File: src/rtl/button_step_generator_pkg.sv
// Shared types and default timing for the button step generator.
// Default timing assumes a 50 MHz system clock.
package button_step_generator_pkg;

    // Per-channel sequencing state
    typedef enum logic [1:0] {
        IDLE   = 2'd0,
        HELD   = 2'd1,
        REPEAT = 2'd2
    } chan_state_e;

    localparam int unsigned CLK_HZ_DEFAULT = 50_000_000;

    // Cycle count for a duration in milliseconds at the given clock frequency.
    function automatic int unsigned ms_to_cycles(input int unsigned ms,
                                                 input int unsigned clk_hz);
        return (clk_hz / 1000) * ms;
    endfunction

    localparam int unsigned DEBOUNCE_CYC_DEFAULT  = ms_to_cycles(10,  CLK_HZ_DEFAULT);
    localparam int unsigned REPEAT_DELAY_DEFAULT  = ms_to_cycles(500, CLK_HZ_DEFAULT);
    localparam int unsigned REPEAT_PERIOD_DEFAULT = ms_to_cycles(100, CLK_HZ_DEFAULT);
    localparam int unsigned CNT_W_DEFAULT         = 25;

endpackage

File: src/rtl/button_step_generator_if.sv
// Button-side bundle: raw active-low buttons in, conditioned level and pulses out.
interface button_step_generator_if #(
    parameter int unsigned NUM_BTN = 3
);
    logic [NUM_BTN-1:0] i_btn_n;
    logic [NUM_BTN-1:0] o_pressed;
    logic [NUM_BTN-1:0] o_step;
    logic [NUM_BTN-1:0] o_release;

    // Stimulus/consumer side: drives the buttons, observes the conditioned outputs
    modport master (
        output i_btn_n,
        input  o_pressed,
        input  o_step,
        input  o_release
    );

    // Generator side
    modport slave (
        input  i_btn_n,
        output o_pressed,
        output o_step,
        output o_release
    );
endinterface

File: src/rtl/button_step_generator_btn_channel.sv
// One button channel: 2-flop synchroniser, debounce counter, step/repeat FSM.
// Hold-to-repeat is built only when BTN_AUTOREPEAT_EN is defined; otherwise
// each accepted press yields exactly one step and the repeat counter is absent.
//
//   state  | meaning
//   IDLE   | button released (debounced)
//   HELD   | pressed, waiting out the initial repeat delay
//   REPEAT | pressed, stepping every repeat period
module btn_channel
    import button_step_generator_pkg::*;
#(
    parameter int unsigned DEBOUNCE_CYC  = DEBOUNCE_CYC_DEFAULT,
    parameter int unsigned REPEAT_DELAY  = REPEAT_DELAY_DEFAULT,
    parameter int unsigned REPEAT_PERIOD = REPEAT_PERIOD_DEFAULT,
    parameter int unsigned CNT_W         = CNT_W_DEFAULT
) (
    input  logic clk,
    input  logic rst,
    input  logic i_btn_n,
    output logic o_pressed,
    output logic o_step,
    output logic o_release
);

    if (DEBOUNCE_CYC < 2 || REPEAT_DELAY < 2 || REPEAT_PERIOD < 2) begin : g_bad_timing
        $error("btn_channel: DEBOUNCE_CYC, REPEAT_DELAY and REPEAT_PERIOD must each be >= 2");
    end
    if (CNT_W > 32 || CNT_W == 0) begin : g_bad_width
        $error("btn_channel: CNT_W must be 1..32");
    end else if (64'(DEBOUNCE_CYC) > (64'd1 << CNT_W) ||
                 64'(REPEAT_DELAY) > (64'd1 << CNT_W) ||
                 64'(REPEAT_PERIOD) > (64'd1 << CNT_W)) begin : g_narrow_cnt
        $error("btn_channel: CNT_W too narrow for the timing parameters");
    end

    localparam logic [CNT_W-1:0] DCNT_TC = CNT_W'(DEBOUNCE_CYC - 1);

    logic [1:0]       sync_q, sync_d;
    logic [CNT_W-1:0] dcnt_q, dcnt_d;
    logic             pressed_q, pressed_d;
    logic             step_q, step_d;
    logic             release_q, release_d;
    chan_state_e      state_q, state_d;
    logic             sample;
    logic             differ;
    logic             accept;

`ifdef BTN_AUTOREPEAT_EN
    localparam logic [CNT_W-1:0] DELAY_TC  = CNT_W'(REPEAT_DELAY - 1);
    localparam logic [CNT_W-1:0] PERIOD_TC = CNT_W'(REPEAT_PERIOD - 1);
    logic [CNT_W-1:0] rcnt_q, rcnt_d;
`endif

    // Synchroniser shift and debounce: count consecutive differing samples, toggle at terminal count
    always_comb begin
        sync_d    = {sync_q[0], i_btn_n};
        sample    = ~sync_q[1];
        differ    = sample ^ pressed_q;
        accept    = differ && (dcnt_q == DCNT_TC);
        dcnt_d    = '0;
        pressed_d = pressed_q;
        if (differ && !accept) begin
            dcnt_d = dcnt_q + CNT_W'(1);
        end
        if (accept) begin
            pressed_d = ~pressed_q;
        end
    end

    // Step/release sequencing; a release always wins over a coincident repeat step
    always_comb begin
        state_d   = state_q;
        step_d    = 1'b0;
        release_d = 1'b0;
`ifdef BTN_AUTOREPEAT_EN
        rcnt_d    = rcnt_q;
`endif
        unique case (state_q)
            IDLE: begin
                if (accept && sample) begin
                    step_d  = 1'b1;
                    state_d = HELD;
`ifdef BTN_AUTOREPEAT_EN
                    rcnt_d  = '0;
`endif
                end
            end
            HELD: begin
                if (accept && !sample) begin
                    release_d = 1'b1;
                    state_d   = IDLE;
`ifdef BTN_AUTOREPEAT_EN
                    rcnt_d    = '0;
                end else if (rcnt_q == DELAY_TC) begin
                    step_d  = 1'b1;
                    rcnt_d  = '0;
                    state_d = REPEAT;
                end else begin
                    rcnt_d = rcnt_q + CNT_W'(1);
`endif
                end
            end
`ifdef BTN_AUTOREPEAT_EN
            REPEAT: begin
                if (accept && !sample) begin
                    release_d = 1'b1;
                    state_d   = IDLE;
                    rcnt_d    = '0;
                end else if (rcnt_q == PERIOD_TC) begin
                    step_d = 1'b1;
                    rcnt_d = '0;
                end else begin
                    rcnt_d = rcnt_q + CNT_W'(1);
                end
            end
`endif
            default: begin
                state_d = IDLE;
            end
        endcase
    end

    // Channel registers; reset leaves the synchroniser reading "released"
    always_ff @(posedge clk or posedge rst) begin
        if (rst) begin
            sync_q    <= 2'b11;
            dcnt_q    <= '0;
            pressed_q <= 1'b0;
            step_q    <= 1'b0;
            release_q <= 1'b0;
            state_q   <= IDLE;
        end else begin
            sync_q    <= sync_d;
            dcnt_q    <= dcnt_d;
            pressed_q <= pressed_d;
            step_q    <= step_d;
            release_q <= release_d;
            state_q   <= state_d;
        end
    end

`ifdef BTN_AUTOREPEAT_EN
    // Repeat timer
    always_ff @(posedge clk or posedge rst) begin
        if (rst) begin
            rcnt_q <= '0;
        end else begin
            rcnt_q <= rcnt_d;
        end
    end
`endif

    assign o_pressed = pressed_q;
    assign o_step    = step_q;
    assign o_release = release_q;

endmodule

File: src/rtl/button_step_generator.sv
// Button step generator top: NUM_BTN independent conditioned button channels.
// Optional hold-to-repeat selected by the BTN_AUTOREPEAT_EN macro.
module button_step_generator
    import button_step_generator_pkg::*;
#(
    parameter int unsigned NUM_BTN       = 3,
    parameter int unsigned DEBOUNCE_CYC  = DEBOUNCE_CYC_DEFAULT,
    parameter int unsigned REPEAT_DELAY  = REPEAT_DELAY_DEFAULT,
    parameter int unsigned REPEAT_PERIOD = REPEAT_PERIOD_DEFAULT,
    parameter int unsigned CNT_W         = CNT_W_DEFAULT
) (
    input  logic                     CLK,
    input  logic                     RST,
    button_step_generator_if.slave   bus
);

    logic [NUM_BTN-1:0] pressed_w;
    logic [NUM_BTN-1:0] step_w;
    logic [NUM_BTN-1:0] release_w;

    for (genvar g = 0; g < NUM_BTN; g++) begin : g_ch
        btn_channel #(
            .DEBOUNCE_CYC  (DEBOUNCE_CYC),
            .REPEAT_DELAY  (REPEAT_DELAY),
            .REPEAT_PERIOD (REPEAT_PERIOD),
            .CNT_W         (CNT_W)
        ) u_ch (
            .clk       (CLK),
            .rst       (RST),
            .i_btn_n   (bus.i_btn_n[g]),
            .o_pressed (pressed_w[g]),
            .o_step    (step_w[g]),
            .o_release (release_w[g])
        );
    end

    assign bus.o_pressed = pressed_w;
    assign bus.o_step    = step_w;
    assign bus.o_release = release_w;

endmodule

File: src/flat_wrapper.sv
// flat-port wrapper written by rule: the top's interface ports become plain ports
module button_step_generator_flat import button_step_generator_pkg::*;
#(
    parameter int unsigned NUM_BTN       = 3,
    parameter int unsigned DEBOUNCE_CYC  = DEBOUNCE_CYC_DEFAULT,
    parameter int unsigned REPEAT_DELAY  = REPEAT_DELAY_DEFAULT,
    parameter int unsigned REPEAT_PERIOD = REPEAT_PERIOD_DEFAULT,
    parameter int unsigned CNT_W         = CNT_W_DEFAULT
)
  (CLK, RST, bus_i_btn_n, bus_o_pressed, bus_o_step, bus_o_release);
  button_step_generator_if #(.NUM_BTN(NUM_BTN)) bus_i ();
  input  logic CLK;
  input  logic RST;
  input wire logic [$bits(bus_i.i_btn_n)-1:0] bus_i_btn_n;
  output wire logic [$bits(bus_i.o_pressed)-1:0] bus_o_pressed;
  output wire logic [$bits(bus_i.o_step)-1:0] bus_o_step;
  output wire logic [$bits(bus_i.o_release)-1:0] bus_o_release;
  assign bus_i.i_btn_n = bus_i_btn_n;
  assign bus_o_pressed = bus_i.o_pressed;
  assign bus_o_step = bus_i.o_step;
  assign bus_o_release = bus_i.o_release;
  button_step_generator #(.NUM_BTN(NUM_BTN), .DEBOUNCE_CYC(DEBOUNCE_CYC), .REPEAT_DELAY(REPEAT_DELAY), .REPEAT_PERIOD(REPEAT_PERIOD), .CNT_W(CNT_W)) u_core (.CLK(CLK), .RST(RST), .bus(bus_i));
endmodule
File: config.mk
export PLATFORM = asap7
export DESIGN_NAME = button_step_generator_flat
export DESIGN_NICKNAME = d
export VERILOG_FILES = /design/src/rtl/button_step_generator_pkg.sv /design/src/rtl/button_step_generator_if.sv /design/src/rtl/button_step_generator_btn_channel.sv /design/src/rtl/button_step_generator.sv /design/src/flat_wrapper.sv
export SDC_FILE = /design/constraint.sdc
export NUM_CORES = 1
export LEC_CHECK = 0
export ABC_AREA = 1
export BUFFER_PORTS_ARGS = -buffer_cell BUFx2_ASAP7_75t_R
export CORE_MARGIN = 1.5
export CORE_UTILIZATION = 55
export CORNER = BC
export DETAILED_ROUTE_END_ITERATION = 10
export PLACE_DENSITY = 0.74
export SYNTH_ARGS = -nofsm -noshare
export SYNTH_HDL_FRONTEND = slang
export SYNTH_SLANG_ARGS = --single-unit
File: constraint.sdc
# times in ps, capacitances in fF
create_clock -name CLK -period 860 [get_ports CLK]
set_input_delay 172 -clock CLK [delete_from_list [all_inputs] [get_ports CLK]]
set_output_delay 172 -clock CLK [all_outputs]
set_load 2 [all_outputs]
==> results of run 1 <==
state kept, by name, summed over array words and instances, names as in the netlist:
signal	flops
u_core.g_ch.u_ch.o_step	3
u_core.g_ch.u_ch.sync_q	6
u_core.g_ch.u_ch.dcnt_q	75
u_core.g_ch.u_ch.state_q	3
u_core.g_ch.u_ch.o_pressed	3
u_core.g_ch.u_ch.o_release	3
final cells by class:
| class | instances | share of cell area |
|---|---|---|
| multi-input combinational | 524 | 0.521 |
| sequential | 93 | 0.346 |
| tie | 93 | 0.0400 |
| inverter | 84 | 0.0371 |
| tap | 96 | 0.0275 |
| clock buffer | 15 | 0.0179 |
| timing repair buffer | 14 | 0.0102 |
power groups by stage:
stage / clock [mW] / combinational (mW) / sequential [mW]
after floorplan: 0 / 0.0167 / 0.0988
after detailed placement: 0 / 0.0179 / 0.0989
after global placement: 0 / 0.0177 / 0.0988
after global routing: 0.110 / 0.0192 / 0.0960
after CTS: 0.105 / 0.0180 / 0.0960
final: 0.103 / 0.0181 / 0.0959
final timing paths:
| path | from | end | slack [ps] | cells after the start |
|---|---|---|---|---|
| worst min register to register | u_core.g_ch[0].u_ch.sync_q[0]$_DFF_PP1_ | u_core.g_ch[0].u_ch.sync_q[1]$_DFF_PP1_ | 33 | 1 |
| worst max register to register | u_core.g_ch[2].u_ch.dcnt_q[0]$_DFF_PP0_ | u_core.g_ch[2].u_ch.dcnt_q[20]$_DFF_PP0_ | 603 | 8 |
| worst max-delay path | u_core.g_ch[1].u_ch.o_pressed$_DFFE_PP0P_ | bus_o_pressed[1] | 553 | 2 |
| worst min-delay path | u_core.g_ch[0].u_ch.sync_q[0]$_DFF_PP1_ | u_core.g_ch[0].u_ch.sync_q[1]$_DFF_PP1_ | 33 | 1 |
| min in group asynchronous | RST | u_core.g_ch[2].u_ch.dcnt_q[23]$_DFF_PP0_ | 167 | 2 |
| max in group asynchronous | RST | u_core.g_ch[1].u_ch.sync_q[0]$_DFF_PP1_ | 558 | 3 |
logic make-up after synthesis:
logic type	share of synthesized area
other	0.000462
buffers and inverters	0.0661
AO/OA/AOI/OAI	0.0623
flip-flops	0.373
AND/OR/NAND/NOR	0.432
XOR/XNOR	0.0661
worst register-to-register path: stages (launching register included):
cell and delay (ps):
DFFASRHQNx1 54, NOR2x2 20, NAND2x2 20, INVx1 14, NAND2x1 11, NOR2x1 13, AOI21x1 45, INVx2 46
AOI21x1 21
per-stage QoR:
step	power, mW	setup WS, ps	instances	cell area (um2)
floorplan	0.115	439	824	98.6
global placement	0.117	519	904	100
detailed placement	0.117	514	904	100
CTS	0.219	551	919	102
global route	0.225	546	919	102
finish	0.217	553	919	102
Yosys cell counts, drive strengths merged:
master     instances
AND2              47
AND3              23
AND4               1
AOI21             22
BUF               30
DFFASRHQN         93
INV               84
NAND2            157
NAND3             18
NOR2             170
NOR3              17
OA21              12
OAI21             18
TIEHI              1
XNOR2              9
XOR2              30
routing by layer:
| metal | routed length, um | share of wire | up-vias | GRT usage |
|---|---|---|---|---|
| M2 | 619 | 0.41 | 3182 | 0.170 |
| M1 | - | - | 2276 | - |
| M7 | 0 | 0 | - | 0 |
| M5 | 21 | 0.014 | 0 | 0.0168 |
| M4 | 72 | 0.048 | 18 | 0.0127 |
| M6 | 0 | 0 | 0 | 0 |
| M3 | 800 | 0.53 | 149 | 0.154 |
==> metrics.md, run 1 <==
| Metric | Value |
|---|---|
| Clk pin slew, worst setup/hold paths | `19 ps` |
| Ports | `14` |
| Initial Utilization | `0.559` |
| Max-slew headroom | `0.314` |
| First-pass GRT wire length | `2540 um` |
| Share of the synthesized area in the top cell type | `0.373` |
| Post-cts sizing count | `0` |
| CTS tree | `built` |
| FF/Latch Area | `~35 um2` |
| Buffer depth of the longest clock path | `2` |
| Fin crit period | `307 ps` |
| FP Rows | `48` |
| Number of global-route vias before repair | `5418` |
| Core area | `around 170 um2` |
| Slowest CP cell | `DFFASRHQNx1` |
| Synth top area cells | `DFFASRHQNx1, NOR2x1, NAND2x1` |
| Die span in x | `16.1 um` |
| CP peak stage delay | `57 ps` |
| Most frequent cells in the layout | `NOR2x1, NAND2x1, DFFASRHQNx1, TIEHIx1, INVx1` |
| Worst skew pair latency | `a little under 50 ps` |
| Post-Synthesis Cells | `around 730` |
| GRT Residual Overflow | `0` |
| CP max FO | `4` |
| Worst EP required | `~690 ps` |
| Post-layout util | `0.601` |
| Multi-input gate area | `53.1 um2` |
| Final Hold Slack | `32.7 ps` |
| Worst Skew | `between 4 and 5 ps` |
| Leakage | `47.7 nW` |
| Critical path startpoint category | `register` |
| Initial drt markers | `98` |
| Seq/Total Area, Yosys | `0.373` |
| # fillers | `about 900` |
| GRT Resource Usage Total | `0.0731` |
| Worst min-delay path class | `reg -> reg` |
| Detail Placement HPWL | `about 1200 um` |
| Power share of the sequential group | `0.441` |
| Fmax | `approximately 3.3 GHz` |
| Post CTS Setup Buffer Count | `0` |
| Actual slew at the worst max-slew pin | `about 220 ps` |
| #FFs+latches synth | `a little over 90` |
| Clk sinks | `93` |
| Commonest non-fill, non-tap cell in the layout | `NOR2x1` |
| Sw Share | `0.310` |
| Die H | `16.1 um` |
| Hold Fails Final Rpt | `0` |
| H-tree depth | `3` |
| Total Die Area | `~260 um2` |
| Combinational fraction of design power | `0.083` |
| DRT Wirelength | `approximately 1500 um` |
| VDD IR-drop max | `between 700 and 800 uV` |
| IO Port Bufs | `13` |
| Yosys top cell by area | `DFFASRHQNx1` |
| DRC viols | `0` |
| RSZ-0062 raised after global routing | `false` |
| CP arrival | `between 100 and 150 ps` |
| Setup TNS | `0 ps` |
| # setup viols final | `0` |
| Pwr Density | `approximately 2100 nW/um2` |
| CTS Hold Bufs | `0` |
| Buf/Inv on CP | `2` |
| Period utilization | `0.357` |
| Syn-to-layout area delta | `7.61%` |
| # nets final | `~800` |
| Ant. Diodes | `0` |
| Post-route ant nets | `0` |
| Cts bufs inserted | `9` |
| Drt pass-1 iters | `2` |
| Largest net degree at the start of global routing | `64` |
| Max-slew violations | `0` |
| Yosys warning count | `1` |
| Clock power frac | `0.475` |
| Avg WL per Cell | `roughly 1.6 um` |
| Gp weighted congestion | `roughly 0.54` |
| Internal | `approximately 0.15 mW` |
| Syn_area_per_cell | `approximately 0.13 um2` |
| Critical path class | `reg -> out` |
| NetSw | `around 0.067 mW` |
| Root buf cell | `BUFx4` |
| Kind of cell adding the most delay to the critical path | `flip-flops` |
| Outcome | `complete, no violations` |
| Synth cell types | `22` |
| Vias per inst | `about 6.1` |
| CP cell instances | `INVx1 > BUFx2` |
| Vias | `5625` |
| CP endpoint kind | `output port` |
| Max-cap viol count | `0` |
| Mapped Area | `around 95 um2` |
| Ratio of cells with drive above 1 in the final layout | `0.171` |
Power figures use the tool's default switching activity.
==> inputs of run 2 (changes only) <==
==> constraint.sdc (replaced) <==
# times in ps, capacitances in fF
create_clock -name CLK -period 294 [get_ports CLK]
set_input_delay 58.8 -clock CLK [delete_from_list [all_inputs] [get_ports CLK]]
set_output_delay 58.8 -clock CLK [all_outputs]
set_load 2 [all_outputs]
==> metrics.md, run 2 (synthesis results as in run 1) <==
| Metric | Value |
|---|---|
| VDD IR-drop max | `2760 uV (+270%)` |
| Initial drt markers | `76 (-22%)` |
| Critical path startpoint category | `register` |
| Number of global-route vias before repair | `5471 (+0.98%)` |
| GRT Resource Usage Total | `0.0741 (+0.00101)` |
| GRT Residual Overflow | `0 (unchanged)` |
| Worst skew pair latency | `50 ps (about the same)` |
| Slowest CP cell | `OAI21x1` |
| # nets final | `829 (+0.61%)` |
| Ports | `14 (unchanged)` |
| Period utilization | `0.803` |
| CP arrival | `271 ps (+136 ps)` |
| Initial Utilization | `0.559 (unchanged)` |
| FF/Latch Area | `35.3 um2 (unchanged)` |
| Worst Skew | `3.70 ps (-0.618 ps)` |
| Clk pin slew, worst setup/hold paths | `21 ps (+2 ps)` |
| Ratio of cells with drive above 1 in the final layout | `0.177 (+0.00600)` |
| Largest register FFs | `75 (unchanged)` |
| DRC viols | `0 (unchanged)` |
| Leakage | `47.9 nW (+0.50%)` |
| Most frequent cells in the layout | `NOR2x1, NAND2x1, DFFASRHQNx1, TIEHIx1, INVx1` |
| GR Util M2 | `0.179 (+0.00811)` |
| CTS Hold Bufs | `0 (unchanged)` |
| IO Port Bufs | `13 (unchanged)` |
| Avg WL per Cell | `1.64 um (-0.71%)` |
| M2 wire length | `623 um (+0.65%)` |
| Pwr Density | `6130 nW/um2 (+190%)` |
| Syn-to-layout area delta | `8.00%` |
| Core area | `169 um2 (unchanged)` |
| Commonest non-fill, non-tap cell in the layout | `NOR2x1` |
| Max-cap viol count | `0 (unchanged)` |
| Post-layout util | `0.603 (+0.00215)` |
| Gp weighted congestion | `0.544 (+0.85%)` |
| Worst EP required | `328 ps (-360 ps)` |
| Vias | `5687 (+1.1%)` |
| Crit path top cell by count | `NAND2x1` |
| CP peak stage delay | `58 ps (about the same)` |
| Critical path class | `reg -> reg` |
| Root buf cell | `BUFx4` |
| Die H | `16.1 um (unchanged)` |
| Hold Fails Final Rpt | `0 (unchanged)` |
| Top Registers | `u_core.g_ch.u_ch.dcnt_q x75, u_core.g_ch.u_ch.sync_q x6` |
| Detail Placement HPWL | `1190 um (+1.3%)` |
| Outcome | `complete, no violations` |
| Fin crit period | `roughly 240 ps` |
| # fillers | `931 (+1.3%)` |
| Fmax | `roughly 4.2 GHz` |
| Buffer depth of the longest clock path | `2 (unchanged)` |
| Global Route M4 Usage | `0.0199 (+0.00717)` |
| Cts bufs inserted | `9 (unchanged)` |
| Clk sinks | `93 (unchanged)` |
| Worst min-delay path class | `in -> reg` |
| DRT Wirelength | `1510 um (about the same)` |
| Setup TNS | `0 ps (unchanged)` |
| Total Die Area | `260 um2 (unchanged)` |
| Top Usage Layer GRT | `M2` |
| Vias per inst | `6.15 (+0.45%)` |
| Post-cts sizing count | `0 (unchanged)` |
| CP endpoint kind | `register` |
| Actual slew at the worst max-slew pin | `161 ps (-58.1 ps)` |
| M4 wire length | `116 um (+61%)` |
| H-tree depth | `3 (unchanged)` |
| FP Rows | `48 (unchanged)` |
| GRT M3 Usage | `0.149 (-0.00458)` |
| Max-slew headroom | `0.496 (+0.181)` |
| Largest net degree at the start of global routing | `39 (-39%)` |
| CP cell instances | `NOR2x2 > NAND2x1 > NOR2x1 > NAND2x1 > OAI21x1 > AOI21x1` |
| Max-slew violations | `0 (unchanged)` |
| Wire length on M3 | `759 um (-5.1%)` |
| Top reg by flops | `u_core.g_ch.u_ch.dcnt_q` |
| Die span in x | `16.1 um (unchanged)` |
| RSZ-0062 raised after global routing | `false` |
| Multi-input gate area | `53.1 um2 (unchanged)` |
| Ant. Diodes | `0 (unchanged)` |
| CP max FO | `18 (+14)` |
| Post-route ant nets | `0 (unchanged)` |
| Post CTS Setup Buffer Count | `0 (unchanged)` |
| Drt pass-1 iters | `3 (+1)` |
| # setup viols final | `0 (unchanged)` |
| CTS tree | `built` |
| First-pass GRT wire length | `2570 um (+1.1%)` |
run 2: cell count changes in the layout (fill, tap and decap cells not counted):
cell   delta
INVx5     +1
BUFx3     +5
INVx4     +2
BUFx8     -2
INVx3     +1
BUFx2     -1
run 2: worst paths after layout:
path | startpoint | endpoint | slack [ps] | cells past startpoint
min in group asynchronous | RST | u_core.g_ch[1].u_ch.dcnt_q[10]$_DFF_PP0_ | 38 | 2
max in group asynchronous | RST | u_core.g_ch[2].u_ch.dcnt_q[5]$_DFF_PP0_ | 178 | 3
setup reg to reg | u_core.g_ch[0].u_ch.dcnt_q[0]$_DFF_PP0_ | u_core.g_ch[0].u_ch.dcnt_q[18]$_DFF_PP0_ | 58 | 6
hold reg to reg | u_core.g_ch[0].u_ch.sync_q[0]$_DFF_PP1_ | u_core.g_ch[0].u_ch.sync_q[1]$_DFF_PP1_ | 30 | 1
setup / recovery | u_core.g_ch[0].u_ch.dcnt_q[0]$_DFF_PP0_ | u_core.g_ch[0].u_ch.dcnt_q[18]$_DFF_PP0_ | 58 | 6
hold / removal | bus_i_btn_n[1] | u_core.g_ch[1].u_ch.sync_q[0]$_DFF_PP1_ | 5 | 1
run 2: cell type report:
type                            count  share of cell area
Clock inverter                      4             0.00342
Timing Repair Buffer               19              0.0144
Clock buffer                       12              0.0137
Inverter                           84              0.0370
Multi-Input combinational cell    524               0.519
Sequential cell                    93               0.345
Tap cell                           96              0.0274
Tie cell                           93              0.0398
run 2: power breakdown:
group / internal [mW] / leakage [nW] / switching [mW] / total (mW)
Clock: 0.125 / 1.37 / 0.167 / 0.292
Combinational: 0.0151 / 37.1 / 0.0397 / 0.0549
Sequential: 0.274 / 9.42 / 0.00600 / 0.280
Total: 0.414 / 47.9 / 0.213 / 0.627
run 2: routing by layer:
metal / share of wire / up-vias
M5: 0.0086 / 0
M2: 0.41 / 3159
M6: 0 / 0
M7: 0 / -
M3: 0.50 / 225
M1: - / 2287
M4: 0.077 / 16
run 2: critical path, delay by kind of cell (launching register included):
family             cells  cell delay [ps]
DFF                    1               52
AOI/OAI and AO/OA      2               81
and+or+nand+nor        4               82
run 2: metrics by stage:
stage	worst slack [ps]	cell area, um2	hold slack (ps)	cells	power, mW
after floorplan	90.0	98.6	30.8	824	0.338
after global placement	64.0	100	31.8	909	0.343
after detailed placement	59.7	100	32.1	909	0.344
after CTS	58.3	102	3.74	925	0.632
after global routing	46.3	102	1.18	925	0.650
final	57.9	102	5.18	925	0.627
==> inputs of run 3 (changes only) <==
==> constraint.sdc (replaced) <==
# times in ps, capacitances in fF
create_clock -name CLK -period 237 [get_ports CLK]
set_input_delay 47.4 -clock CLK [delete_from_list [all_inputs] [get_ports CLK]]
set_output_delay 47.4 -clock CLK [all_outputs]
set_load 2 [all_outputs]
==> metrics.md, run 3 (synthesis results as in run 1) <==
| Metric | Value |
|---|---|
| Worst flop-to-flop path startpoint | `u_core.g_ch[0].u_ch.dcnt_q[0]$_DFF_PP0_` |
| Buffer depth of the longest clock path | `2 (unchanged)` |
| FF-to-FF End | `u_core.g_ch[0].u_ch.dcnt_q[14]$_DFF_PP0_` |
| Most frequent cells in the layout | `NOR2x1, NAND2x1, DFFASRHQNx1, TIEHIx1, INVx1` |
| GRT Resource Usage Total | `0.0745 (+0.000368)` |
| # setup viols final | `0 (unchanged)` |
| Number of global-route vias before repair | `5665 (+3.5%)` |
| CP cell instances | `NOR2x2 > NAND2x1 > INVx1 > NAND2x1 > NOR2x1 > AOI21x1 > NAND2x1 > NOR2x1` |
| Cts bufs inserted | `9 (unchanged)` |
| Setup TNS | `0 ps (unchanged)` |
| Total power | `0.741 mW (+18%)` |
| RSZ-0062 raised after global routing | `false` |
| VDD IR-drop max | `2840 uV (+3.0%)` |
| Worst min-delay path class | `in -> reg` |
| Die H | `16.1 um (unchanged)` |
| Internal | `0.472 mW (+14%)` |
| Commonest non-fill, non-tap cell in the layout | `NOR2x1` |
| Max-cap viol count | `0 (unchanged)` |
| Hold Path Depth | `2 (+1)` |
| Detail Placement HPWL | `1210 um (+2.1%)` |
| GRT Residual Overflow | `0 (unchanged)` |
| Ratio of cells with drive above 1 in the final layout | `0.190 (+0.0127)` |
| Fmax | `4.57 GHz (+7.8%)` |
| Largest net degree at the start of global routing | `28 (-28%)` |
| Top Registers | `u_core.g_ch.u_ch.dcnt_q x75, u_core.g_ch.u_ch.sync_q x6` |
| Critical path class | `reg -> reg` |
| DRC viols | `0 (unchanged)` |
| Buf/Inv on CP | `1 (+1)` |
| Post-cts sizing count | `0 (unchanged)` |
| Ant. Diodes | `0 (unchanged)` |
| Actual slew at the worst max-slew pin | `90.5 ps (-70.9 ps)` |
| Kind of cell adding the most delay to the critical path | `simple AND/OR/NAND/NOR gates` |
| Max-slew headroom | `0.717 (+0.221)` |
| Ports | `14 (unchanged)` |
| Worst Hold End | `u_core.g_ch[1].u_ch.sync_q[0]$_DFF_PP1_` |
| H-tree depth | `3 (unchanged)` |
| CP arrival | `255 ps (-15 ps)` |
| Syn-to-layout area delta | `8.91%` |
| Total Die Area | `260 um2 (unchanged)` |
| DRT Wirelength | `1550 um (+2.2%)` |
| Fin crit period | `219 ps (-17.2 ps)` |
| Reg2Reg Setup Slack | `18 ps (-40 ps)` |
| Crit path top cell by count | `NAND2x1` |
| Clk sinks | `93 (unchanged)` |
| Hold wc startpoint | `bus_i_btn_n[1]` |
| Initial drt markers | `114 (+50%)` |
| Worst EP required | `274 ps (-55 ps)` |
| Outcome | `complete, no violations` |
| Leakage | `48.9 nW (+2.0%)` |
| Core area | `169 um2 (unchanged)` |
| CP max FO | `7 (-11)` |
| Initial Utilization | `0.559 (unchanged)` |
| Sw Share | `0.362 (+0.0228)` |
| IO Port Bufs | `13 (unchanged)` |
| Power share of the sequential group | `0.469 (+0.022)` |
| FP Rows | `48 (unchanged)` |
| Max-slew violations | `0 (unchanged)` |
| Avg WL per Cell | `1.65 um (+0.83%)` |
| CP endpoint kind | `register` |
| Clk pin slew, worst setup/hold paths | `22 ps (about the same)` |
| Root buf cell | `BUFx4` |
| CTS tree | `built` |
| Gp weighted congestion | `0.577 (+6.0%)` |
| Combinational fraction of design power | `0.097 (+0.009)` |
| Critical path startpoint category | `register` |
| Slowest CP cell | `DFFASRHQNx1` |
| Vias | `5867 (+3.2%)` |
| # nets final | `843 (+1.7%)` |
| Drt pass-1 iters | `5 (+2)` |
| Worst skew pair latency | `50 ps (about the same)` |
| Largest register FFs | `75 (unchanged)` |
| Pwr Density | `7190 nW/um2 (+17%)` |
| Die span in x | `16.1 um (unchanged)` |
| Hold Fails Final Rpt | `0 (unchanged)` |
| Register-to-Register Path Depth | `8 (+2)` |
| Period utilization | `0.924 (+0.121)` |
| Vias per inst | `6.25 (+1.7%)` |
| First-pass GRT wire length | `2600 um (+1.3%)` |
| NetSw | `0.268 mW (+26%)` |
| Top reg by flops | `u_core.g_ch.u_ch.dcnt_q` |
| Clock power frac | `0.434 (-0.031)` |
| CP peak stage delay | `53 ps (-5 ps)` |
| Post-route ant nets | `0 (unchanged)` |
| Worst Skew | `3.66 ps (-0.0393 ps)` |
==> run 3: cell count changes in the layout (fill, tap and decap cells not counted), sizes merged <==
cell  previous run  this run
BUF             31        43
INV             88        89
==> run 3: cell type report <==
cell class	instances	area (um2)
clock buffers	10	0.991
repair buffers	33	2.65
inverters	84	3.78
flip-flops and latches	93	35.3
tie cells	93	4.07
clock inverters	5	0.437
well taps	96	2.80
multi-input cells	524	53.1
fillers	943	66.3
==> run 3: stage by stage <==
step	cells	setup slack [ps]	hold WS, ps	utilization	cell area, um2
2_1_floorplan	824	33.0	30.8	-	98.6
3_3_place_gp	920	28.1	31.4	0.599	101
3_5_place_dp	920	22.8	31.6	0.599	101
4_1_cts	938	20.4	3.85	0.608	103
5_1_grt	938	10.1	2.90	0.608	103
6_report	938	18.1	6.04	0.608	103
==> run 3: metal layers <==
metal  vias to the layer above  GRT usage  wire [um]
M6                           0          0          0
M2                        3317      0.175        634
M4                          17     0.0120         99
M5                           0     0.0179         22
M1                        2314          -          -
M7                           -          0          0
M3                         219      0.156        791
==> run 3: worst register-to-register path, stage delays in order, from the launching register on <==
cell and delay, ps:
DFFASRHQNx1 53, NOR2x2 21, NAND2x1 32, INVx1 25
NAND2x1 15, NOR2x1 12, AOI21x1 27, NAND2x1 14
NOR2x1 8
==> run 3: power by group through the flow <==
stage | registers, mW | logic, mW | clock network, mW
4_1_cts | 0.348 | 0.0714 | 0.327
5_1_grt | 0.348 | 0.0762 | 0.343
3_5_place_dp | 0.359 | 0.0700 | 0
3_3_place_gp | 0.359 | 0.0693 | 0
6_report | 0.348 | 0.0718 | 0.321
2_1_floorplan | 0.358 | 0.0605 | 0
==> run 3: how the worst max path moves through the flow <==
stage	slack [ps]	start	to	cells past startpoint
2_1_floorplan	33	u_core.g_ch[1].u_ch.dcnt_q[8]$_DFF_PP0_	u_core.g_ch[1].u_ch.dcnt_q[12]$_DFF_PP0_	8
3_3_place_gp	28	u_core.g_ch[0].u_ch.dcnt_q[0]$_DFF_PP0_	u_core.g_ch[0].u_ch.dcnt_q[2]$_DFF_PP0_	7
3_5_place_dp	23	u_core.g_ch[0].u_ch.dcnt_q[0]$_DFF_PP0_	u_core.g_ch[0].u_ch.dcnt_q[24]$_DFF_PP0_	8
4_1_cts	20	u_core.g_ch[0].u_ch.dcnt_q[0]$_DFF_PP0_	u_core.g_ch[0].u_ch.dcnt_q[14]$_DFF_PP0_	8
5_1_grt	10	u_core.g_ch[0].u_ch.dcnt_q[0]$_DFF_PP0_	u_core.g_ch[0].u_ch.dcnt_q[14]$_DFF_PP0_	8
6_report	18	u_core.g_ch[0].u_ch.dcnt_q[0]$_DFF_PP0_	u_core.g_ch[0].u_ch.dcnt_q[14]$_DFF_PP0_	8
==> run 3: repair_timing <==
item                                   4_1_cts  5_1_grt
endpoints found under the hold margin        3        0
hold buffers                                 3        0
setup buffers                                0        0
